Note: the PDK is modified. The flow below ran on ASAP7 with modified .lib files, in which the cells' delays, pin capacitances and power were randomly rescaled. The results are therefore not those of the original ASAP7. The other PDK files (.lef, .gds, wire RC) are unchanged.

## src/rtl/instruction_fetch.sv

```systemverilog
// RV32I fetch stage: PC, in-order imem requests, credit-limited instruction buffer, redirect flush.
// FETCH_MISALIGN_CHECK_EN: halt fetch and flag misaligned redirect targets until an aligned redirect.
module instruction_fetch #(
    parameter logic [31:0] RESET_PC   = 32'h0000_0000,
    parameter int          FIFO_DEPTH = 4
) (
    input  logic        clk,
    input  logic        rst,
    output logic        imem_req_valid,
    input  logic        imem_req_ready,
    output logic [31:0] imem_req_addr,
    input  logic        imem_resp_valid,
    input  logic [31:0] imem_resp_data,
    input  logic        redirect_valid,
    input  logic [31:0] redirect_pc,
    output logic        out_valid,
    input  logic        out_ready,
    output logic [31:0] out_instruction,
    output logic [31:0] out_pc,
    output logic        fetch_misaligned
);

    localparam int AW = $clog2(FIFO_DEPTH);
    localparam int CW = AW + 1;
    localparam int SW = CW + 2;
    localparam logic [SW-1:0] DEPTH_S = SW'(FIFO_DEPTH);

    logic [31:0]   fetch_pc;
    logic [31:0]   resp_pc;
    logic [31:0]   buf_instr [FIFO_DEPTH];
    logic [31:0]   buf_pc    [FIFO_DEPTH];
    logic [AW-1:0] rd_ptr;
    logic [AW-1:0] wr_ptr;
    logic [CW-1:0] fifo_count;
    logic [CW-1:0] live_count;
    logic [CW-1:0] stale_count;
    logic [SW-1:0] credit_used;
    logic [31:0]   redirect_base;
    logic          halted;
    logic          req_fire;
    logic          push;
    logic          pop;
    logic          resp_stale;

    assign redirect_base = {redirect_pc[31:2], 2'b00};

    // Every buffer slot is reserved at request time, so pushes never overflow.
    assign credit_used = SW'(live_count) + SW'(stale_count) + SW'(fifo_count);

    assign imem_req_valid = !rst && !redirect_valid && !halted
                            && (credit_used < DEPTH_S);
    assign imem_req_addr  = fetch_pc;
    assign req_fire       = imem_req_valid && imem_req_ready;

    assign resp_stale = imem_resp_valid && (stale_count != '0);
    assign push       = imem_resp_valid && (stale_count == '0)
                        && !redirect_valid;

    assign out_valid       = (fifo_count != '0);
    assign pop             = out_valid && out_ready;
    assign out_instruction = out_valid ? buf_instr[rd_ptr] : '0;
    assign out_pc          = out_valid ? buf_pc[rd_ptr] : '0;

    always_ff @(posedge clk) begin
        if (push) begin
            buf_instr[wr_ptr] <= imem_resp_data;
            buf_pc[wr_ptr]    <= resp_pc;
        end
    end

    always_ff @(posedge clk) begin
        if (rst) begin
            fetch_pc    <= RESET_PC;
            resp_pc     <= RESET_PC;
            rd_ptr      <= '0;
            wr_ptr      <= '0;
            fifo_count  <= '0;
            live_count  <= '0;
            stale_count <= '0;
        end else if (redirect_valid) begin
            // A response landing now belongs to the old stream.
            fetch_pc    <= redirect_base;
            resp_pc     <= redirect_base;
            rd_ptr      <= '0;
            wr_ptr      <= '0;
            fifo_count  <= '0;
            live_count  <= '0;
            stale_count <= stale_count + live_count
                           - CW'(imem_resp_valid);
        end else begin
            if (req_fire) begin
                fetch_pc <= fetch_pc + 32'd4;
            end
            if (push) begin
                wr_ptr  <= wr_ptr + AW'(1);
                resp_pc <= resp_pc + 32'd4;
            end
            if (pop) begin
                rd_ptr <= rd_ptr + AW'(1);
            end
            if (resp_stale) begin
                stale_count <= stale_count - CW'(1);
            end
            fifo_count <= fifo_count + CW'(push) - CW'(pop);
            live_count <= live_count + CW'(req_fire) - CW'(push);
        end
    end

`ifdef FETCH_MISALIGN_CHECK_EN
    always_ff @(posedge clk) begin
        if (rst) begin
            halted <= 1'b0;
        end else if (redirect_valid) begin
            halted <= |redirect_pc[1:0];
        end
    end
`else
    logic unused_redirect_low;
    assign unused_redirect_low = ^redirect_pc[1:0];
    assign halted = 1'b0;
`endif

    assign fetch_misaligned = halted;

endmodule

```

## config.mk

```make
export PLATFORM = asap7
export DESIGN_NAME = instruction_fetch
export DESIGN_NICKNAME = d
export VERILOG_FILES = /design/src/rtl/instruction_fetch.sv
export SDC_FILE = /design/constraint.sdc
export NUM_CORES = 1
export LEC_CHECK = 0
export ABC_CLOCK_PERIOD_IN_PS = 800
export BUFFER_PORTS_ARGS = -buffer_cell BUFx3_ASAP7_75t_R
export CAP_MARGIN = 20
export CORE_MARGIN = 1
export CORE_UTILIZATION = 63
export CORNER = WC
export DETAILED_ROUTE_END_ITERATION = 10
export GPL_TIMING_DRIVEN = 0
export PLACE_DENSITY_LB_ADDON = 0.2
export SYNTH_ARGS = -nofsm -noshare
export SYNTH_HDL_FRONTEND = slang
export SYNTH_SLANG_ARGS = --single-unit
export WC_NLDM_LIB_FILES = /design/modified/asap7sc7p5t_AO_RVT_SS_nldm_211120.lib /design/modified/asap7sc7p5t_INVBUF_RVT_SS_nldm_220122.lib /design/modified/asap7sc7p5t_OA_RVT_SS_nldm_211120.lib /design/modified/asap7sc7p5t_SIMPLE_RVT_SS_nldm_211120.lib /design/modified/asap7sc7p5t_SEQ_RVT_SS_nldm_220123.lib
```

## constraint.sdc

```tcl
# times in ps, capacitances in fF
create_clock -name clk -period 800 [get_ports clk]
set_input_delay 160 -clock clk [delete_from_list [all_inputs] [get_ports clk]]
set_output_delay 160 -clock clk [all_outputs]
set_load 0.5 [all_outputs]
```

## asap7_excerpts/config.mk

```make
# Some lines of asap7/config.mk
# A value set with ?= is a default, which the design's own settings replace.
export DONT_USE_CELLS          = *x1p*_ASAP7* *xp*_ASAP7*
export DONT_USE_CELLS          += SDF* ICG*
export IO_PLACER_H             ?= M4
export IO_PLACER_V             ?= M5
export PLACE_DENSITY ?= 0.60
export MIN_ROUTING_LAYER       ?= M2
export MIN_CLK_ROUTING_LAYER   ?= M4
export MAX_ROUTING_LAYER       ?= M7
```

## asap7_excerpts/tech.lef

```lef
# Some lines of asap7/lef/asap7_tech_1x_201209.lef
LAYER M2
  TYPE ROUTING ;
  DIRECTION HORIZONTAL ;
  WIDTH 0.018 ;
  PITCH 0.045 0.036 ;
END M2
LAYER M3
  TYPE ROUTING ;
  DIRECTION VERTICAL ;
  PITCH 0.036 ;
  WIDTH 0.018 ;
END M3
LAYER M4
  TYPE ROUTING ;
  DIRECTION HORIZONTAL ;
  PITCH 0.048 ;
  WIDTH 0.024 ;
END M4
LAYER M5
  TYPE ROUTING ;
  DIRECTION VERTICAL ;
  PITCH 0.048 ;
  WIDTH 0.024 ;
END M5
LAYER M6
  TYPE ROUTING ;
  DIRECTION HORIZONTAL ;
  PITCH 0.064 ;
  WIDTH 0.032 ;
END M6
LAYER M7
  TYPE ROUTING ;
  DIRECTION VERTICAL ;
  PITCH 0.064 ;
  WIDTH 0.032 ;
  TYPE ROUTING ;
  DIRECTION VERTICAL ;
END M7
# Some lines of asap7/lef/asap7sc7p5t_28_R_1x_220121a.lef
SITE asap7sc7p5t
  CLASS CORE ;
  SIZE 0.054 BY 0.270 ;
END asap7sc7p5t
```

## asap7_excerpts/setRC.tcl

```tcl
# Some lines of asap7/setRC.tcl
# Resistance in kohm and capacitance in fF, per um of wire. Final timing uses extracted values instead.
set_layer_rc -layer M2 -resistance 4.62311E-02 -capacitance 1.84542E-01
set_layer_rc -layer M3 -resistance 3.63251E-02 -capacitance 1.53955E-01
set_layer_rc -layer M4 -resistance 2.03083E-02 -capacitance 1.89434E-01
set_layer_rc -layer M5 -resistance 1.93005E-02 -capacitance 1.71593E-01
set_layer_rc -layer M6 -resistance 1.18619E-02 -capacitance 1.76146E-01
set_layer_rc -layer M7 -resistance 1.25311E-02 -capacitance 1.47030E-01
set_wire_rc -signal -resistance 3.23151E-02 -capacitance 1.73323E-01
set_wire_rc -clock -resistance 5.13971E-02 -capacitance 1.44549E-01
```

## asap7_excerpts/modified/cells.lib

```liberty
/* modified .lib: these are not the original PDK's values */
/* Excerpt of the modified library that the flow read. It holds, for a selection of cell families,
   the type with the most instances after synthesis of run 1. It also covers part of the worst setup
   path after layout of run 1. Some of that path's arcs have their delay table, with only the index
   points near the path's slews and loads. Further tables are examples, with their first few index
   points only. All files have the units and conditions of the first. Other cells, attributes and
   tables are omitted. */
/* /design/modified/asap7sc7p5t_AO_RVT_SS_nldm_211120.lib (modified) */
library (asap7sc7p5t_AO_RVT_SS_nldm_211120) {
  delay_model : table_lookup;
  capacitive_load_unit (1,ff);
  leakage_power_unit : "1pW";
  time_unit : "1ps";
  voltage_unit : "1V";
  nom_voltage : 0.63;
  lu_table_template (delay_template_7x7_x1) {
    variable_1 : input_net_transition;
    variable_2 : total_output_net_capacitance;
  }
  cell (AO21x1_ASAP7_75t_R) {
    area : 0.08748;
    leakage_power () {
      value : 2696.51;
    }
    pin (Y) {
      direction : output;
      function : "(A1 * A2) + (B)";
      max_capacitance : 46.08;
      timing () {
        related_pin : "A1";
        timing_sense : positive_unate;
        timing_type : combinational;
        cell_rise (delay_template_7x7_x1) {
          index_1 ("5, 10, 20");
          index_2 ("0.72, 1.44");
          values ( \
            "19.6243, 23.8002", \
            "20.6286, 24.807", \
            "22.5709, 26.722" \
          );
        }
      }
    }
    pin (A1) {
      direction : input;
      capacitance : 0.442475;
    }
    pin (A2) {
      direction : input;
      capacitance : 0.454297;
    }
    pin (B) {
      direction : input;
      capacitance : 0.455061;
    }
  }
}
/* /design/modified/asap7sc7p5t_INVBUF_RVT_SS_nldm_220122.lib (modified) */
library (asap7sc7p5t_INVBUF_RVT_SS_nldm_211120) {
  lu_table_template (delay_template_7x7_x1) {
    variable_1 : input_net_transition;
    variable_2 : total_output_net_capacitance;
  }
  cell (BUFx2_ASAP7_75t_R) {
    area : 0.0729;
    leakage_power () {
      value : 3620.93;
    }
    pin (Y) {
      direction : output;
      function : "A";
      max_capacitance : 92.16;
      timing () {
        related_pin : "A";
        timing_sense : positive_unate;
        timing_type : combinational;
        cell_fall (delay_template_7x7_x1) {
          index_1 ("40, 80");
          index_2 ("2.88, 5.76, 11.52");
          values ( \
            "23.6621, 27.8326, 35.4389", \
            "29.707, 34.038, 41.7658" \
          );
        }
      }
    }
    pin (A) {
      direction : input;
      capacitance : 0.552085;
    }
  }
  cell (BUFx3_ASAP7_75t_R) {
    area : 0.08748;
    pin (Y) {
      direction : output;
      function : "A";
      max_capacitance : 92.16;
      timing () {
        related_pin : "A";
        timing_sense : positive_unate;
        timing_type : combinational;
        cell_fall (delay_template_7x7_x1) {
          index_1 ("10, 20, 40");
          index_2 ("1.44, 2.88");
          values ( \
            "14.009, 15.8038", \
            "15.9458, 17.7424", \
            "19.6308, 21.4137" \
          );
        }
      }
    }
    pin (A) {
      direction : input;
      capacitance : 0.640601;
    }
  }
  cell (INVx1_ASAP7_75t_R) {
    area : 0.04374;
    leakage_power () {
      value : 1258.74;
    }
    pin (Y) {
      direction : output;
      function : "!A";
      max_capacitance : 46.08;
      timing () {
        related_pin : "A";
        timing_sense : negative_unate;
        timing_type : combinational;
        cell_fall (delay_template_7x7_x1) {
          index_1 ("40, 80, 160, 320");
          index_2 ("5.76, 11.52, 23.04");
          values ( \
            "27.5235, 44.177, 77.4012", \
            "36.8064, 53.6152, 86.553", \
            "50.8033, 71.877, 105.633", \
            "69.9786, 99.8124, 142.18" \
          );
        }
      }
    }
    pin (A) {
      direction : input;
      capacitance : 0.520889;
    }
  }
}
/* /design/modified/asap7sc7p5t_OA_RVT_SS_nldm_211120.lib (modified) */
library (asap7sc7p5t_OA_RVT_SS_nldm_211120) {
  lu_table_template (delay_template_7x7_x1) {
    variable_1 : input_net_transition;
    variable_2 : total_output_net_capacitance;
  }
  power_lut_template (power_template_7x7_x1) {
    variable_1 : input_transition_time;
    variable_2 : total_output_net_capacitance;
  }
  cell (OA21x2_ASAP7_75t_R) {
    area : 0.10206;
    leakage_power () {
      value : 3294.3;
    }
    pin (Y) {
      direction : output;
      function : "(A1 * B) + (A2 * B)";
      max_capacitance : 92.16;
      timing () {
        related_pin : "A1";
        timing_sense : positive_unate;
        timing_type : combinational;
        cell_fall (delay_template_7x7_x1) {
          index_1 ("10, 20");
          index_2 ("1.44, 2.88");
          values ( \
            "28.1945, 32.1632", \
            "29.9158, 33.8963" \
          );
        }
      }
      internal_power () {
        related_pin : "B";
        when : "(!A1 * A2)";
        rise_power (power_template_7x7_x1) {
          index_1 ("5, 10, 20");
          index_2 ("1.44, 2.88");
          values ( \
            "0.267049, 0.27878", \
            "0.263312, 0.27463", \
            "0.257001, 0.267251" \
          );
        }
      }
    }
    pin (A1) {
      direction : input;
      capacitance : 0.518135;
    }
    pin (A2) {
      direction : input;
      capacitance : 0.548353;
    }
    pin (B) {
      direction : input;
      capacitance : 0.536924;
    }
  }
}
/* /design/modified/asap7sc7p5t_SIMPLE_RVT_SS_nldm_211120.lib (modified) */
library (asap7sc7p5t_SIMPLE_RVT_SS_nldm_211120) {
  lu_table_template (delay_template_7x7_x1) {
    variable_1 : input_net_transition;
    variable_2 : total_output_net_capacitance;
  }
  power_lut_template (power_template_7x7_x1) {
    variable_1 : input_transition_time;
    variable_2 : total_output_net_capacitance;
  }
  cell (AND2x2_ASAP7_75t_R) {
    area : 0.08748;
    leakage_power () {
      value : 3116.67;
    }
    pin (Y) {
      direction : output;
      function : "(A * B)";
      max_capacitance : 92.16;
      timing () {
        related_pin : "A";
        timing_sense : positive_unate;
        timing_type : combinational;
        cell_rise (delay_template_7x7_x1) {
          index_1 ("5, 10");
          index_2 ("1.44, 2.88");
          values ( \
            "19.2655, 23.1284", \
            "20.2363, 24.0974" \
          );
        }
      }
    }
    pin (A) {
      direction : input;
      capacitance : 0.357997;
    }
    pin (B) {
      direction : input;
      capacitance : 0.39231;
    }
  }
  cell (FAx1_ASAP7_75t_R) {
    area : 0.20412;
    leakage_power () {
      value : 3333.92;
    }
    pin (CON) {
      direction : output;
      function : "(!A * !B) + (!A * !CI) + (!B * !CI)";
      max_capacitance : 46.08;
      timing () {
        related_pin : "A";
        timing_sense : negative_unate;
        timing_type : combinational;
        cell_rise (delay_template_7x7_x1) {
          index_1 ("5, 10, 20");
          index_2 ("0.72, 1.44, 2.88");
          values ( \
            "16.2535, 21.4532, 31.7651", \
            "17.2029, 22.4185, 32.7551", \
            "18.88, 24.114, 34.441" \
          );
        }
      }
    }
    pin (SN) {
      direction : output;
      function : "(A * B * !CI) + (A * !B * CI) + (!A * B * CI) + (!A * !B * !CI)";
      max_capacitance : 46.08;
    }
    pin (A) {
      direction : input;
      capacitance : 1.69823;
    }
    pin (B) {
      direction : input;
      capacitance : 1.85817;
    }
    pin (CI) {
      direction : input;
      capacitance : 1.41006;
    }
  }
  cell (NAND2x1_ASAP7_75t_R) {
    area : 0.08748;
    leakage_power () {
      value : 1070.89;
    }
    pin (Y) {
      direction : output;
      function : "(!A) + (!B)";
      max_capacitance : 46.08;
      timing () {
        related_pin : "A";
        timing_sense : negative_unate;
        timing_type : combinational;
        cell_rise (delay_template_7x7_x1) {
          index_1 ("5, 10");
          index_2 ("0.72, 1.44, 2.88");
          values ( \
            "7.69906, 10.1403, 14.92", \
            "8.54474, 11.007, 15.8065" \
          );
        }
      }
      internal_power () {
        related_pin : "B";
        rise_power (power_template_7x7_x1) {
          index_1 ("5, 10");
          index_2 ("0.72, 1.44, 2.88");
          values ( \
            "0.281798, 0.290612, 0.297024", \
            "0.270224, 0.281261, 0.288905" \
          );
        }
      }
    }
    pin (A) {
      direction : input;
      capacitance : 0.749168;
    }
    pin (B) {
      direction : input;
      capacitance : 0.7488;
    }
  }
  cell (NOR2x1_ASAP7_75t_R) {
    area : 0.08748;
    leakage_power () {
      value : 1541.88;
    }
    pin (Y) {
      direction : output;
      function : "(!A * !B)";
      max_capacitance : 46.08;
      timing () {
        related_pin : "A";
        timing_sense : negative_unate;
        timing_type : combinational;
        cell_rise (delay_template_7x7_x1) {
          index_1 ("5, 10");
          index_2 ("0.72, 1.44, 2.88");
          values ( \
            "7.39069, 9.85524, 14.7306", \
            "8.2557, 10.7385, 15.6339" \
          );
        }
      }
    }
    pin (A) {
      direction : input;
      capacitance : 0.714556;
    }
    pin (B) {
      direction : input;
      capacitance : 0.726297;
    }
  }
  cell (OR3x1_ASAP7_75t_R) {
    area : 0.08748;
    leakage_power () {
      value : 1574.28;
    }
    pin (Y) {
      direction : output;
      function : "(A) + (B) + (C)";
      max_capacitance : 46.08;
      timing () {
        related_pin : "A";
        timing_sense : positive_unate;
        timing_type : combinational;
        cell_rise (delay_template_7x7_x1) {
          index_1 ("5, 10, 20");
          index_2 ("0.72, 1.44, 2.88");
          values ( \
            "13.0905, 16.4068, 22.7616", \
            "14.2773, 17.6099, 23.9945", \
            "16.644, 19.9589, 26.271" \
          );
        }
      }
    }
    pin (A) {
      direction : input;
      capacitance : 0.483278;
    }
    pin (B) {
      direction : input;
      capacitance : 0.449595;
    }
    pin (C) {
      direction : input;
      capacitance : 0.450053;
    }
  }
  cell (TIELOx1_ASAP7_75t_R) {
    area : 0.04374;
    leakage_power () {
      value : 3.91478;
    }
    pin (L) {
      direction : output;
      function : "0";
    }
  }
  cell (XNOR2x2_ASAP7_75t_R) {
    area : 0.16038;
    leakage_power () {
      value : 5083.94;
    }
    pin (Y) {
      direction : output;
      function : "(A * B) + (!A * !B)";
      max_capacitance : 92.16;
      timing () {
        related_pin : "A";
        timing_sense : positive_unate;
        timing_type : combinational;
        when : "B";
        cell_rise (delay_template_7x7_x1) {
          index_1 ("5, 10, 20");
          index_2 ("1.44, 2.88, 5.76");
          values ( \
            "30.6146, 36.2645, 46.0266", \
            "31.8851, 37.5371, 47.3001", \
            "34.3892, 40.0308, 49.7969" \
          );
        }
      }
    }
    pin (A) {
      direction : input;
      capacitance : 0.721753;
    }
    pin (B) {
      direction : input;
      capacitance : 0.687033;
    }
  }
}
/* /design/modified/asap7sc7p5t_SEQ_RVT_SS_nldm_220123.lib (modified) */
library (asap7sc7p5t_SEQ_RVT_SS_nldm_220123) {
  lu_table_template (delay_template_7x7) {
    variable_1 : input_net_transition;
    variable_2 : total_output_net_capacitance;
  }
  power_lut_template (passive_power_template_7x1) {
    variable_1 : input_transition_time;
  }
  cell (DFFHQNx1_ASAP7_75t_R) {
    area : 0.2916;
    leakage_power () {
      value : 4218.64;
    }
    pin (QN) {
      direction : output;
      function : "IQN";
      max_capacitance : 46.08;
      timing () {
        related_pin : "CLK";
        timing_sense : non_unate;
        timing_type : rising_edge;
        cell_rise (delay_template_7x7) {
          index_1 ("5, 10, 20, 40");
          index_2 ("5.76, 11.52, 23.04");
          values ( \
            "72.7043, 97.7836, 146.585", \
            "73.8949, 98.9762, 147.777", \
            "76.3231, 101.399, 150.202", \
            "80.8071, 105.886, 154.699" \
          );
        }
      }
    }
    pin (CLK) {
      direction : input;
      capacitance : 0.46897;
      internal_power () {
        when : "(!D * !QN)";
        fall_power (passive_power_template_7x1) {
          index_1 ("5, 10, 20");
          values ( \
            "0.58218, 0.579467, 0.574182" \
          );
        }
      }
    }
    pin (D) {
      direction : input;
      capacitance : 0.550962;
    }
    ff (IQN,IQNN) {
      clocked_on : "CLK";
      next_state : "!D";
    }
  }
}
```

# results with the modified .lib
Word-level counts from Yosys, hierarchy flattened
Memory sizes are Yosys's and may differ from the RTL's. A register that Yosys moved wholly into a read port is not among the register bits. Index checks and enable logic that the tools add are counted.

Register bits after elaboration: 77. RAM bits: 256. Bits of input ports: 70. Output and inout port bits: 99. Logic and storage cells: 55. Memories kept: 2.

$add $sub $neg: 13. $lt $le $gt $ge: 1. Muxes and demuxes: 14. Reductions and logical operators: 16.

Memory list: buf_instr (words 4, width 32, rd ports 1, clocked after Yosys merged registers in 1, wr ports 1, line 30) `logic [31:0] buf_instr [FIFO_DEPTH];`; buf_pc (words 4, width 32, rd ports 1, clocked after Yosys merged registers in 1, wr ports 1, line 31) `logic [31:0] buf_pc [FIFO_DEPTH];`.

Operators by type and width (count): $mux 32 (6); $add 32x3->32 const B (2); $sub 3x1->3 (3); $mux 2 (4); $logic_and 1x1->1 (7); $add 3x1->3 (2); $mux 3 (2); $reduce_bool 2->1 (3); $reduce_bool 3->1 (2); $add 4x3->5 (1); $lt 5x3->1 const B (1); $add 2x1->2 const B (2); $add 3x3->4 (1); $add 3x3->3 (1); $logic_not 3->1 (1); $sub 3x1->3 const B (1); $logic_not 1->1 (2); $mux 1 (2); $reduce_or 2->1 (1).

Longest topological paths before layout
Gate-level depths: netlist of run 1.

Depth in word-level cells: 7. Depth in mapped cells: 11. Depth with buffers taken out: 9.

Worst setup path after synthesis of run 1
No wires, ideal clock.

Path type: input-to-reg. Start point: input imem_resp_valid. End point: register live_count[2]. Library setup time: 17.8 ps. Data arrival time: 460.3 ps. Required time: 782.2 ps. Path slack: 321.8 ps. Stages: 11. Path buffers: 3. Cell sequence: AND4x1 BUFx2 AND2x2 BUFx2 XNOR2x2 OR2x2 BUFx2 FAx1 XOR2x2 XNOR2x2 AND2x2.

Cells in the longest elaborated chain, start to end: 3.

RTL lines: start: declaration (line 12) `input logic imem_resp_valid,`; $logic_and 1x1->1 (line 56) `assign push = imem_resp_valid && (stale_count == '0)`; $logic_and 1x1->1 (line 57) `&& !redirect_valid;`; $sub 3x1->3 (line 105) `live_count <= live_count + CW'(req_fire) - CW'(push);`; end signal: assignment (line 105); end: declaration (line 35) `logic [CW-1:0] live_count;`.

Every way passes these cells. A chain may end at the register's enable or synchronous reset.

Use of the excerpt's cells after synthesis of run 1
Instances and area: DFFHQNx1 (count 323, area of all instances 94.187 µm²); NAND2x1 (count 230, area of all instances 20.120 µm²); INVx1 (count 178, area of all instances 7.786 µm²); OA21x2 (count 165, area of all instances 16.840 µm²); BUFx2 (count 151, area of all instances 11.008 µm²); AO21x1 (count 150, area of all instances 13.122 µm²); AND2x2 (count 134, area of all instances 11.722 µm²); NOR2x1 (count 87, area of all instances 7.611 µm²); OR3x1 (count 45, area of all instances 3.937 µm²); XNOR2x2 (count 19, area of all instances 3.047 µm²); FAx1 (count 3, area of all instances 0.612 µm²); BUFx3 (count 2, area of all instances 0.175 µm²); TIELOx1 (count 1, area of all instances 0.044 µm²); other types (24) (count 347, area of all instances 40.343 µm²); all cells (count 1835, area of all instances 230.554 µm²).

Worst setup path after layout of run 1, arc by arc
Extracted parasitics: loads include the wires, and delays are computed at the effective capacitance, not at the whole load.

Path type: reg-to-output. Clock arrival at the launching flip-flop: 69.4 ps.

Arc by arc: DFFHQNx1 (pins CLK->QN, edges rise->rise, wire delay to the input 0.0 ps, input transition 12.3 ps, fanout 9, load capacitance 8.96 fF, cell delay 86.7 ps, arrival at the output 156.2 ps); INVx1 (pins A->Y, edges rise->fall, wire delay to the input 3.9 ps, input transition 98.9 ps, fanout 8, load capacitance 6.95 fF, cell delay 43.1 ps, arrival at the output 203.1 ps); BUFx2 (pins A->Y, edges fall->fall, wire delay to the input 0.2 ps, input transition 54.8 ps, fanout 10, load capacitance 6.07 fF, cell delay 29.5 ps, arrival at the output 232.9 ps); OA211x2 (pins C->Y, edges fall->fall, wire delay to the input 2.2 ps, input transition 22.7 ps, fanout 1, load capacitance 1.08 fF, cell delay 44.7 ps, arrival at the output 279.8 ps); OA21x2 (pins A1->Y, edges fall->fall, wire delay to the input 0.1 ps, input transition 16.6 ps, fanout 1, load capacitance 2.12 fF, cell delay 31.0 ps, arrival at the output 310.9 ps); BUFx3 (pins A->Y, edges fall->fall, wire delay to the input 0.7 ps, input transition 16.5 ps, fanout 1, load capacitance 0.67 fF, cell delay 14.3 ps, arrival at the output 325.9 ps).

Data arrival time: 326.0 ps. Required time: 640.0 ps. Path slack: 314.0 ps.

# results with the modified .lib
==> results of run 1 <==
==> layout make-up <==
type                            count  area [sq um]
Fill cell                        1935           104
Buffer                            154          11.3
Clock inverter                     22          1.17
Tie cell                            5         0.219
Multi-Input combinational cell   1179           117
Timing Repair Buffer              161          14.1
Inverter                          178          7.79
Sequential cell                   323          94.2
Clock buffer                       39          6.46
Tap cell                          140          4.08
==> sequential cells by signal, summed over array words and instances (netlist names), named ones only <==
register	count
resp_pc	30
live_count	3
buf_pc	120
buf_instr	128
imem_req_addr	30
stale_count	3
fifo_count	3
rd_ptr	2
wr_ptr	2
==> per-layer routing <==
metal / vias to the layer above / GRT usage
M7: - / 0
M2: 9114 / 0.309
M1: 6506 / -
M4: 151 / 0.0329
M6: 0 / 0
M3: 1160 / 0.285
M5: 2 / 0.0270
==> where the power goes <==
| group | internal (mW) | switching [mW] | total, mW |
|---|---|---|---|
| sequential | 0.641 | 0.0483 | 0.691 |
| combinational | 0.271 | 0.0874 | 0.362 |
| clock | 0.216 | 0.134 | 0.349 |
| total | 1.13 | 0.269 | 1.40 |
==> path summary, 6_finish.rpt <==
check                               startpoint       endpoint  slack [ps]  cells past startpoint
worst max-delay path                 flip-flop     out_pc[17]         314                      5
worst max register to register  stale_count[1]  live_count[2]         362                     10
worst min register to register   buf_pc[1][23]  buf_pc[1][23]          51                      1
worst min-delay path             buf_pc[1][23]  buf_pc[1][23]          51                      1
==> stage by stage <==
stage	power (mW)	hold WS, ps	std cells	setup slack (ps)	util
finish	1.40	51.5	2201	314	0.712
global route	1.43	53.1	2201	305	0.712
CTS	1.40	51.7	2201	317	0.712
detailed placement	1.06	51.7	2140	287	0.691
global placement	1.06	51.2	2140	289	0.691
floorplan	1.00	50.1	1839	322	-
==> cells in the mapped netlist, drive strengths merged (16+ instances only) <==
master / count
OAI21: 16
NAND2: 230
XNOR2: 20
NOR2: 87
OR4: 27
AND2: 134
OA211: 130
OR3: 45
BUF: 154
INV: 178
AOI21: 66
DFFHQN: 323
OA21: 165
AO21: 150
AND3: 23
==> logic make-up (layout without fill, tap and decap cells) <==
logic type | count (synthesis) | after routing | synth area share
flops | 323 | 323 | 0.409
other cells | 1 | 5 | 0.000190
fa+ha+maj | 4 | 4 | 0.00323
simple gates | 578 | 578 | 0.223
compound gates | 563 | 563 | 0.258
xor+xnor | 34 | 34 | 0.0238
buf+inv | 332 | 554 | 0.0829
==> flow_summary.yaml, run 1 <==
outcome:
  status: "complete, no violations"
critical_path:
  crit_required_ps: 640
  path_cells: "INVx1, BUFx2, OA211x2, OA21x2, BUFx3"
  crit_family: "buffers and inverters"
  crit_path_max_fanout: 10
  start_kind: "flip-flop"
  critPathArrivalTime_ps: 326
  crit_path_end_kind: "primary output"
  critPathMaxStageDelay_ps: 87
  path_buf_inv: 3
  crit_slowest_cell: "DFFHQNx1"
  critPathKind: "reg2out"
detailed_routing:
  detail-route-antenna-nets: 0
  m3_length_microns: 2530
  vias: 16900
  drc_errors: 0
  routed_via_density: 7.69
  drtPass1Iterations: 4
  dr_wl_m4_microns: 585
  drtIter0Drc: 363
  finalWirelength_microns: 5110
  wl_m2_microns: 1850
  avgRoutedWirePerCell_microns: 2.32
placement:
  place_hpwl_microns: 3770
  placed_area_sq_um: 249
  gp_congestion: 0.580
  port_buffers: 161
global_routing:
  grt_usage: 0.135
  grt_max_degree: 12
  overflow: 0
  grt_pass1_vias: 15500
  grt_pass1_wl_microns: 7920
floorplan:
  die_w_microns: 21.1
  core_sq_um: 360
  rows: 70
  die-area_sq_um: 446
  ios: 169
  start_util: 0.640
  die_h_microns: 21.1
power_and_ir_drop:
  p_leak_nw: 5260
  p_per_area_mw_per_mm2: 5470
  irDropWorstVdd_mv: 2.14
clock_tree:
  cts_sinks: 323
  cts_tree: "done"
  htreeDepth: 2
  cts_made_buffers: 38
  cts_hold_buf: 0
  clock_path_buffers: 3
  cts_setup_buffers: 0
  postCtsResizedCells: 0
  clkLatencyLatePin_ps: 70
  clk_pin_slew_ps: 13
  cts_root_buf: "BUFx4"
logic_synthesis:
  yosys_warnings: 1
  syn_area_per_cell_sq_um: 0.126
  post-synth-top-area-fraction: 0.409
  synth_seq_area_share: 0.409
  synthCells: 1835
  synth.distinct_cells: 37
  synth_area_leader_cell: "DFFHQNx1"
  netlist_area_sq_um: 231
  async_reset_ff_frac: 0
  ys_ff_latch: 323
  ys_top_cells_by_area: "DFFHQNx1 (41%), NAND2x1 (8.7%), OA21x2 (7.3%)"
  ys.flop_type: "DFFHQNx1"
sta:
  drv_slew: 0
  fin_crit_ps: 486
  fin_tns_setup_ps: 0
  rsz0062_at_grt: "false"
  fmax_mhz: 2060
  setup_viol: 0
  period_share: 0.608
  finalClockSkew_ps: 5.59
  hold_viol_final: 0
  slew_headroom: 0.691
  tightest_slew_ps: 98.9
final_layout:
  final_area_sq_um: 257
  nNetsFinal: 2113
  diodes: 0
  final_common_cell: "DFFHQNx1"
  drive_gt1_frac: 0.411
  mostFrequentLayoutCells: "DFFHQNx1 (323), NAND2x1 (230), INVx1 (188)"
  area_delta_synth_final_pct: 11.3
job:
  drv_cap: 0
hold_path:
  hp-class: "reg2reg"
Power figures use the tool's default switching activity.
==> run 2: changes to the inputs <==
Settings changed: ABC_CLOCK_PERIOD_IN_PS 800 to 440, CORE_UTILIZATION 63 to 54.
Clock period 800 ps to 440 ps, I/O delays scaled along.
# results with the modified .lib
==> run 2 against run 1 <==
Compared with the run above: clock-buffer cell count is 2 higher; largest cell class unchanged; sequential power rose by 81%; largest power group unchanged; wire length increased by 5.0%; global-route usage decreased by 1.1 points; cell count grew 1.0%; critical path type is now reg2reg; first-iteration DRC count is 18% lower.
==> flow_summary.yaml, run 2 (synthesis results as in run 1) <==
outcome:
  status: "complete, no violations"
clock_tree:
  postCtsResizedCells: 0
  cts_made_buffers: 39
  cts_sinks: 323
  cts_setup_buffers: 0
  cts_hold_buf: 0
  cts_root_buf: "BUFx4"
  clock_path_buffers: 3
  cts_tree: "done"
  clk_pin_slew_ps: 13
  clkLatencyLatePin_ps: 75
  htreeDepth: 2
final_layout:
  nNetsFinal: 2117
  area_delta_synth_final_pct: 12.0
  final_common_cell: "DFFHQNx1"
  final_area_sq_um: 258
  reg_top3: "buf_instr x128, buf_pc x120"
  nFillCells: 2293
  fin_util: 0.610
  mostFrequentLayoutCells: "DFFHQNx1 (323), NAND2x1 (230), INVx1 (195)"
  regMostFlops: "buf_instr"
  stdcell_count: 2224
  drive_gt1_frac: 0.411
  largest_reg_flops: 128
  diodes: 0
floorplan:
  rows: 76
  die-area_sq_um: 514
  start_util: 0.545
  die_w_microns: 22.7
  die_h_microns: 22.7
  core_sq_um: 423
  ios: 169
hold_path:
  hold_depth: 3
  hp-class: "in2reg"
  min_from: "redirect_pc[19]"
  holdPathEnd: "imem_req_addr[19]"
detailed_routing:
  vias: 17000
  drtIter0Drc: 299
  detail-route-antenna-nets: 0
  drc_errors: 0
  finalWirelength_microns: 5370
  avgRoutedWirePerCell_microns: 2.41
  drtPass1Iterations: 3
  routed_via_density: 7.63
placement:
  placed_cells: 2152
  port_buffers: 161
  gp_congestion: 0.586
  placed_area_sq_um: 249
  place_hpwl_microns: 3940
  dp_slack_ps: -6.68
sta:
  slew_headroom: 0.653
  period_share: 0.974
  hold_viol_final: 0
  setup_ws_ps: 11.5
  fin_crit_ps: 429
  rsz0062_at_grt: "false"
  tightest_slew_ps: 111
  holdWs_ps: 31.4
  fin_tns_setup_ps: 0
  drv_slew: 0
  fmax_mhz: 2330
  finalClockSkew_ps: 7.79
  setup_viol: 0
critical_path:
  reg2regPathDepth: 10
  reg2reg_to: "live_count[2]"
  crit_path_max_fanout: 6
  r2r_setup_slack_ps: 11
  crit_top_cell: "XNOR2x2"
  path_cells: "XOR2x2, XNOR2x2, OA21x2, XNOR2x2, OR2x2, BUFx2, FAx1, XOR2x2, XNOR2x2, AND2x2"
  critPathMaxStageDelay_ps: 65
  crit_slowest_cell: "DFFHQNx1"
  r2r_start: "live_count[1]"
  critPathKind: "reg2reg"
  crit_required_ps: 500
  critPathArrivalTime_ps: 489
  crit_path_end_kind: "flip-flop"
  start_kind: "flip-flop"
global_routing:
  grt_pass1_wl_microns: 8140
  grt_pass1_vias: 15200
  overflow: 0
  grt_max_degree: 12
  grt_usage: 0.124
power_and_ir_drop:
  irDropWorstVdd_mv: 4.37
  p_leak_nw: 5290
  power_mw: 2.58
  p_per_area_mw_per_mm2: 10000
job:
  drv_cap: 0
[run 2: cell types whose count changed in the layout (fill, tap and decap cells not counted)]
| cell | before | now |
|---|---|---|
| BUFx2 | 151 | 154 |
| INVx2 | 11 | 9 |
| INVx4 | 1 | 0 |
| CKINVDCx5p33 | 0 | 2 |
| INVx1 | 188 | 195 |
| BUFx8 | 34 | 36 |
[run 2: worst max-delay path: cells and delay by family, from the launching register on]
| family | cells | cell delay, ps |
|---|---|---|
| adder cells (fa/ha/maj) | 1 | 17 |
| AND/OR/NAND/NOR | 2 | 42 |
| XOR/XNOR | 5 | 243 |
| flip-flops | 1 | 65 |
| AO/OA/AOI/OAI | 1 | 33 |
| buffers and inverters | 1 | 16 |
[run 2: cell type report]
class / instances / area, sq um / area share
Multi-Input combinational cell: 1179 / 117 / 0.454
Tap cell: 152 / 4.43 / 0.0172
Timing Repair Buffer: 164 / 14.3 / 0.0554
Buffer: 154 / 11.3 / 0.0439
Clock buffer: 41 / 6.81 / 0.0264
Sequential cell: 323 / 94.2 / 0.365
Tie cell: 5 / 0.219 / 0.000847
Clock inverter: 28 / 1.91 / 0.00740
Inverter: 178 / 7.79 / 0.0302
[run 2: worst max-delay path by stage]
stage / startpoint / to / cells after the start
after floorplan: stale_count[1] / live_count[2] / 10
after global placement: imem_resp_valid / live_count[2] / 12
after detailed placement: imem_resp_valid / live_count[2] / 12
after CTS: stale_count[1] / live_count[2] / 10
after global routing: live_count[1] / live_count[2] / 10
final: live_count[1] / live_count[2] / 10
[run 2: routing by layer]
layer / up-vias / routed length [microns] / share of wire / global-route usage
M7: - / 0 / 0 / 0
M6: 0 / 0 / 0 / 0
M5: 0 / 132 / 0.025 / 0.0232
M4: 132 / 515 / 0.096 / 0.0316
M3: 1008 / 2660 / 0.50 / 0.259
M2: 9319 / 2060 / 0.38 / 0.290
M1: 6521 / - / - / -
[run 2: where the power goes]
part	total, mW	leakage, nW	switching (mW)	internal [mW]
combinational	0.659	3790	0.161	0.494
sequential	1.25	1220	0.0873	1.17
clock	0.672	273	0.253	0.418
total	2.58	5290	0.501	2.08
==> run 3: changes to the inputs <==
Settings changed: REMOVE_ABC_BUFFERS from default to 1.
# results with the modified .lib
==> run 3 against run 2 <==
Compared with the run above: global-route usage down 1.1 points; hold slack improved by 1.4 ps; core utilization shrank 1.1 points; cell count shrank 5.3%; largest cell class unchanged.
==> flow_summary.yaml, run 3 (synthesis results as in run 1) <==
outcome:
  status: "complete, no violations"
sta:
  finalClockSkew_ps: 6.26
  slew_headroom: 0.133
  fmax_mhz: 2310
  setup_viol: 0
  hold_viol_final: 0
  drv_slew: 0
  fin_crit_ps: 434
  rsz0062_at_grt: "true"
  tightest_slew_ps: 277
  period_share: 0.986
  setup_ws_ps: 6.37
detailed_routing:
  routed_via_density: 7.64
  vias: 16100
  drc_errors: 0
  finalWirelength_microns: 4880
  drtIter0Drc: 358
  detail-route-antenna-nets: 0
  avgRoutedWirePerCell_microns: 2.32
  drtPass1Iterations: 4
final_layout:
  reg_top3: "buf_instr x128, buf_pc x120"
  seqCellArea_sq_um: 94.2
  multi_input_area_sq_um: 117
  regMostFlops: "buf_instr"
  diodes: 0
  largest_reg_flops: 128
  final_area_sq_um: 254
  nNetsFinal: 2007
  nFillCells: 2294
  final_common_cell: "DFFHQNx1"
  fin_util: 0.599
  drive_gt1_frac: 0.381
  mostFrequentLayoutCells: "DFFHQNx1 (321), NAND2x1 (230), INVx1 (185)"
  area_delta_synth_final_pct: 10.0
clock_tree:
  cts_hold_buf: 0
  clk_pin_slew_ps: 13
  clkLatencyLatePin_ps: 73
  cts_sinks: 323
  cts_tree: "done"
  cts_root_buf: "BUFx4"
  cts_made_buffers: 39
  htreeDepth: 2
  clock_path_buffers: 3
power_and_ir_drop:
  power_mw: 2.54
  irDropWorstVdd_mv: 4.99
  p_leak_nw: 5350
  p_per_area_mw_per_mm2: 10000
floorplan:
  die-area_sq_um: 514
  ios: 169
  rows: 76
  die_w_microns: 22.7
  start_util: 0.545
  die_h_microns: 22.7
  core_sq_um: 423
critical_path:
  crit_path_end_kind: "primary output"
  start_kind: "flip-flop"
  critPathKind: "reg2out"
  crit_path_max_fanout: 51
  crit_required_ps: 352
  critPathArrivalTime_ps: 346
placement:
  gp_congestion: 0.571
  port_buffers: 161
  dp_slack_ps: -113
  place_hpwl_microns: 3290
  placed_area_sq_um: 245
global_routing:
  grt_max_degree: 55
  grt_pass1_wl_microns: 7550
  overflow: 0
  grt_usage: 0.114
  grt_pass1_vias: 14800
job:
  drv_cap: 0
hold_path:
  hp-class: "in2reg"
[run 3: cell count changes in the layout (fill, tap and decap cells not counted), moves of 3 or more]
cell,change
BUFx10,+3
BUFx16f,+6
BUFx2,-150
BUFx6f,+30
INVx1,-10
INVx2,+5
[run 3: area by class of cell]
cell class,instances,share of cell area
clock buffers,39,0.0255
clock inverters,22,0.00466
inverters,178,0.0308
multi-input cells,1180,0.463
flip-flops and latches,323,0.372
well taps,152,0.0175
tie cells,5,0.000862
repair buffers,207,0.0865
[run 3: repair_timing]
action / CTS / global route
setup buffers: 3 / 2
cloned: 0 / 1
resized for setup: 1 / 1
setup endpoints to repair: 36 / 20
pin swaps: 0 / 3
[run 3: critical path, cell delays in order (launching register included)]
cell	delay, ps
DFFHQNx3	104
BUFx16f	30
BUFx16f	22
OA211x2	46
OA21x2	28
BUFx3	14
[run 3: worst paths after layout]
path                            cells past startpoint       startpoint  slack [ps]                 to
worst max-delay path                                5        flip-flop           6         out_pc[14]
worst min-delay path                                3  redirect_pc[19]          33  imem_req_addr[19]
worst max register to register                      8   stale_count[1]          13      live_count[2]
worst min register to register                      1    buf_pc[1][15]          51      buf_pc[1][15]
[run 3: report_power, final]
group / internal (mW) / switching (mW) / leakage [nW] / total (mW)
combinational: 0.492 / 0.155 / 3870 / 0.652
clock: 0.392 / 0.245 / 255 / 0.637
sequential: 1.17 / 0.0866 / 1230 / 1.25
[run 3: routing by layer]
layer | track usage | up-vias | wire length, microns
M1 | - | 6294 | -
M7 | 0 | - | 0
M6 | 0 | 0 | 0
M4 | 0.0347 | 147 | 515
M3 | 0.227 | 892 | 2290
M2 | 0.270 | 8749 | 1950
M5 | 0.0218 | 0 | 128
[run 3: per-stage QoR]
stage | std cells | TNS, ps | hold slack, ps
finish | 2106 | 0 | 32.8
global route | 2106 | -0.596 | 27.3
CTS | 2103 | 0 | 29.6
detailed placement | 2039 | -4705 | 51.8
global placement | 1998 | -116245 | 51.1
floorplan | 1685 | -49308 | 50.1
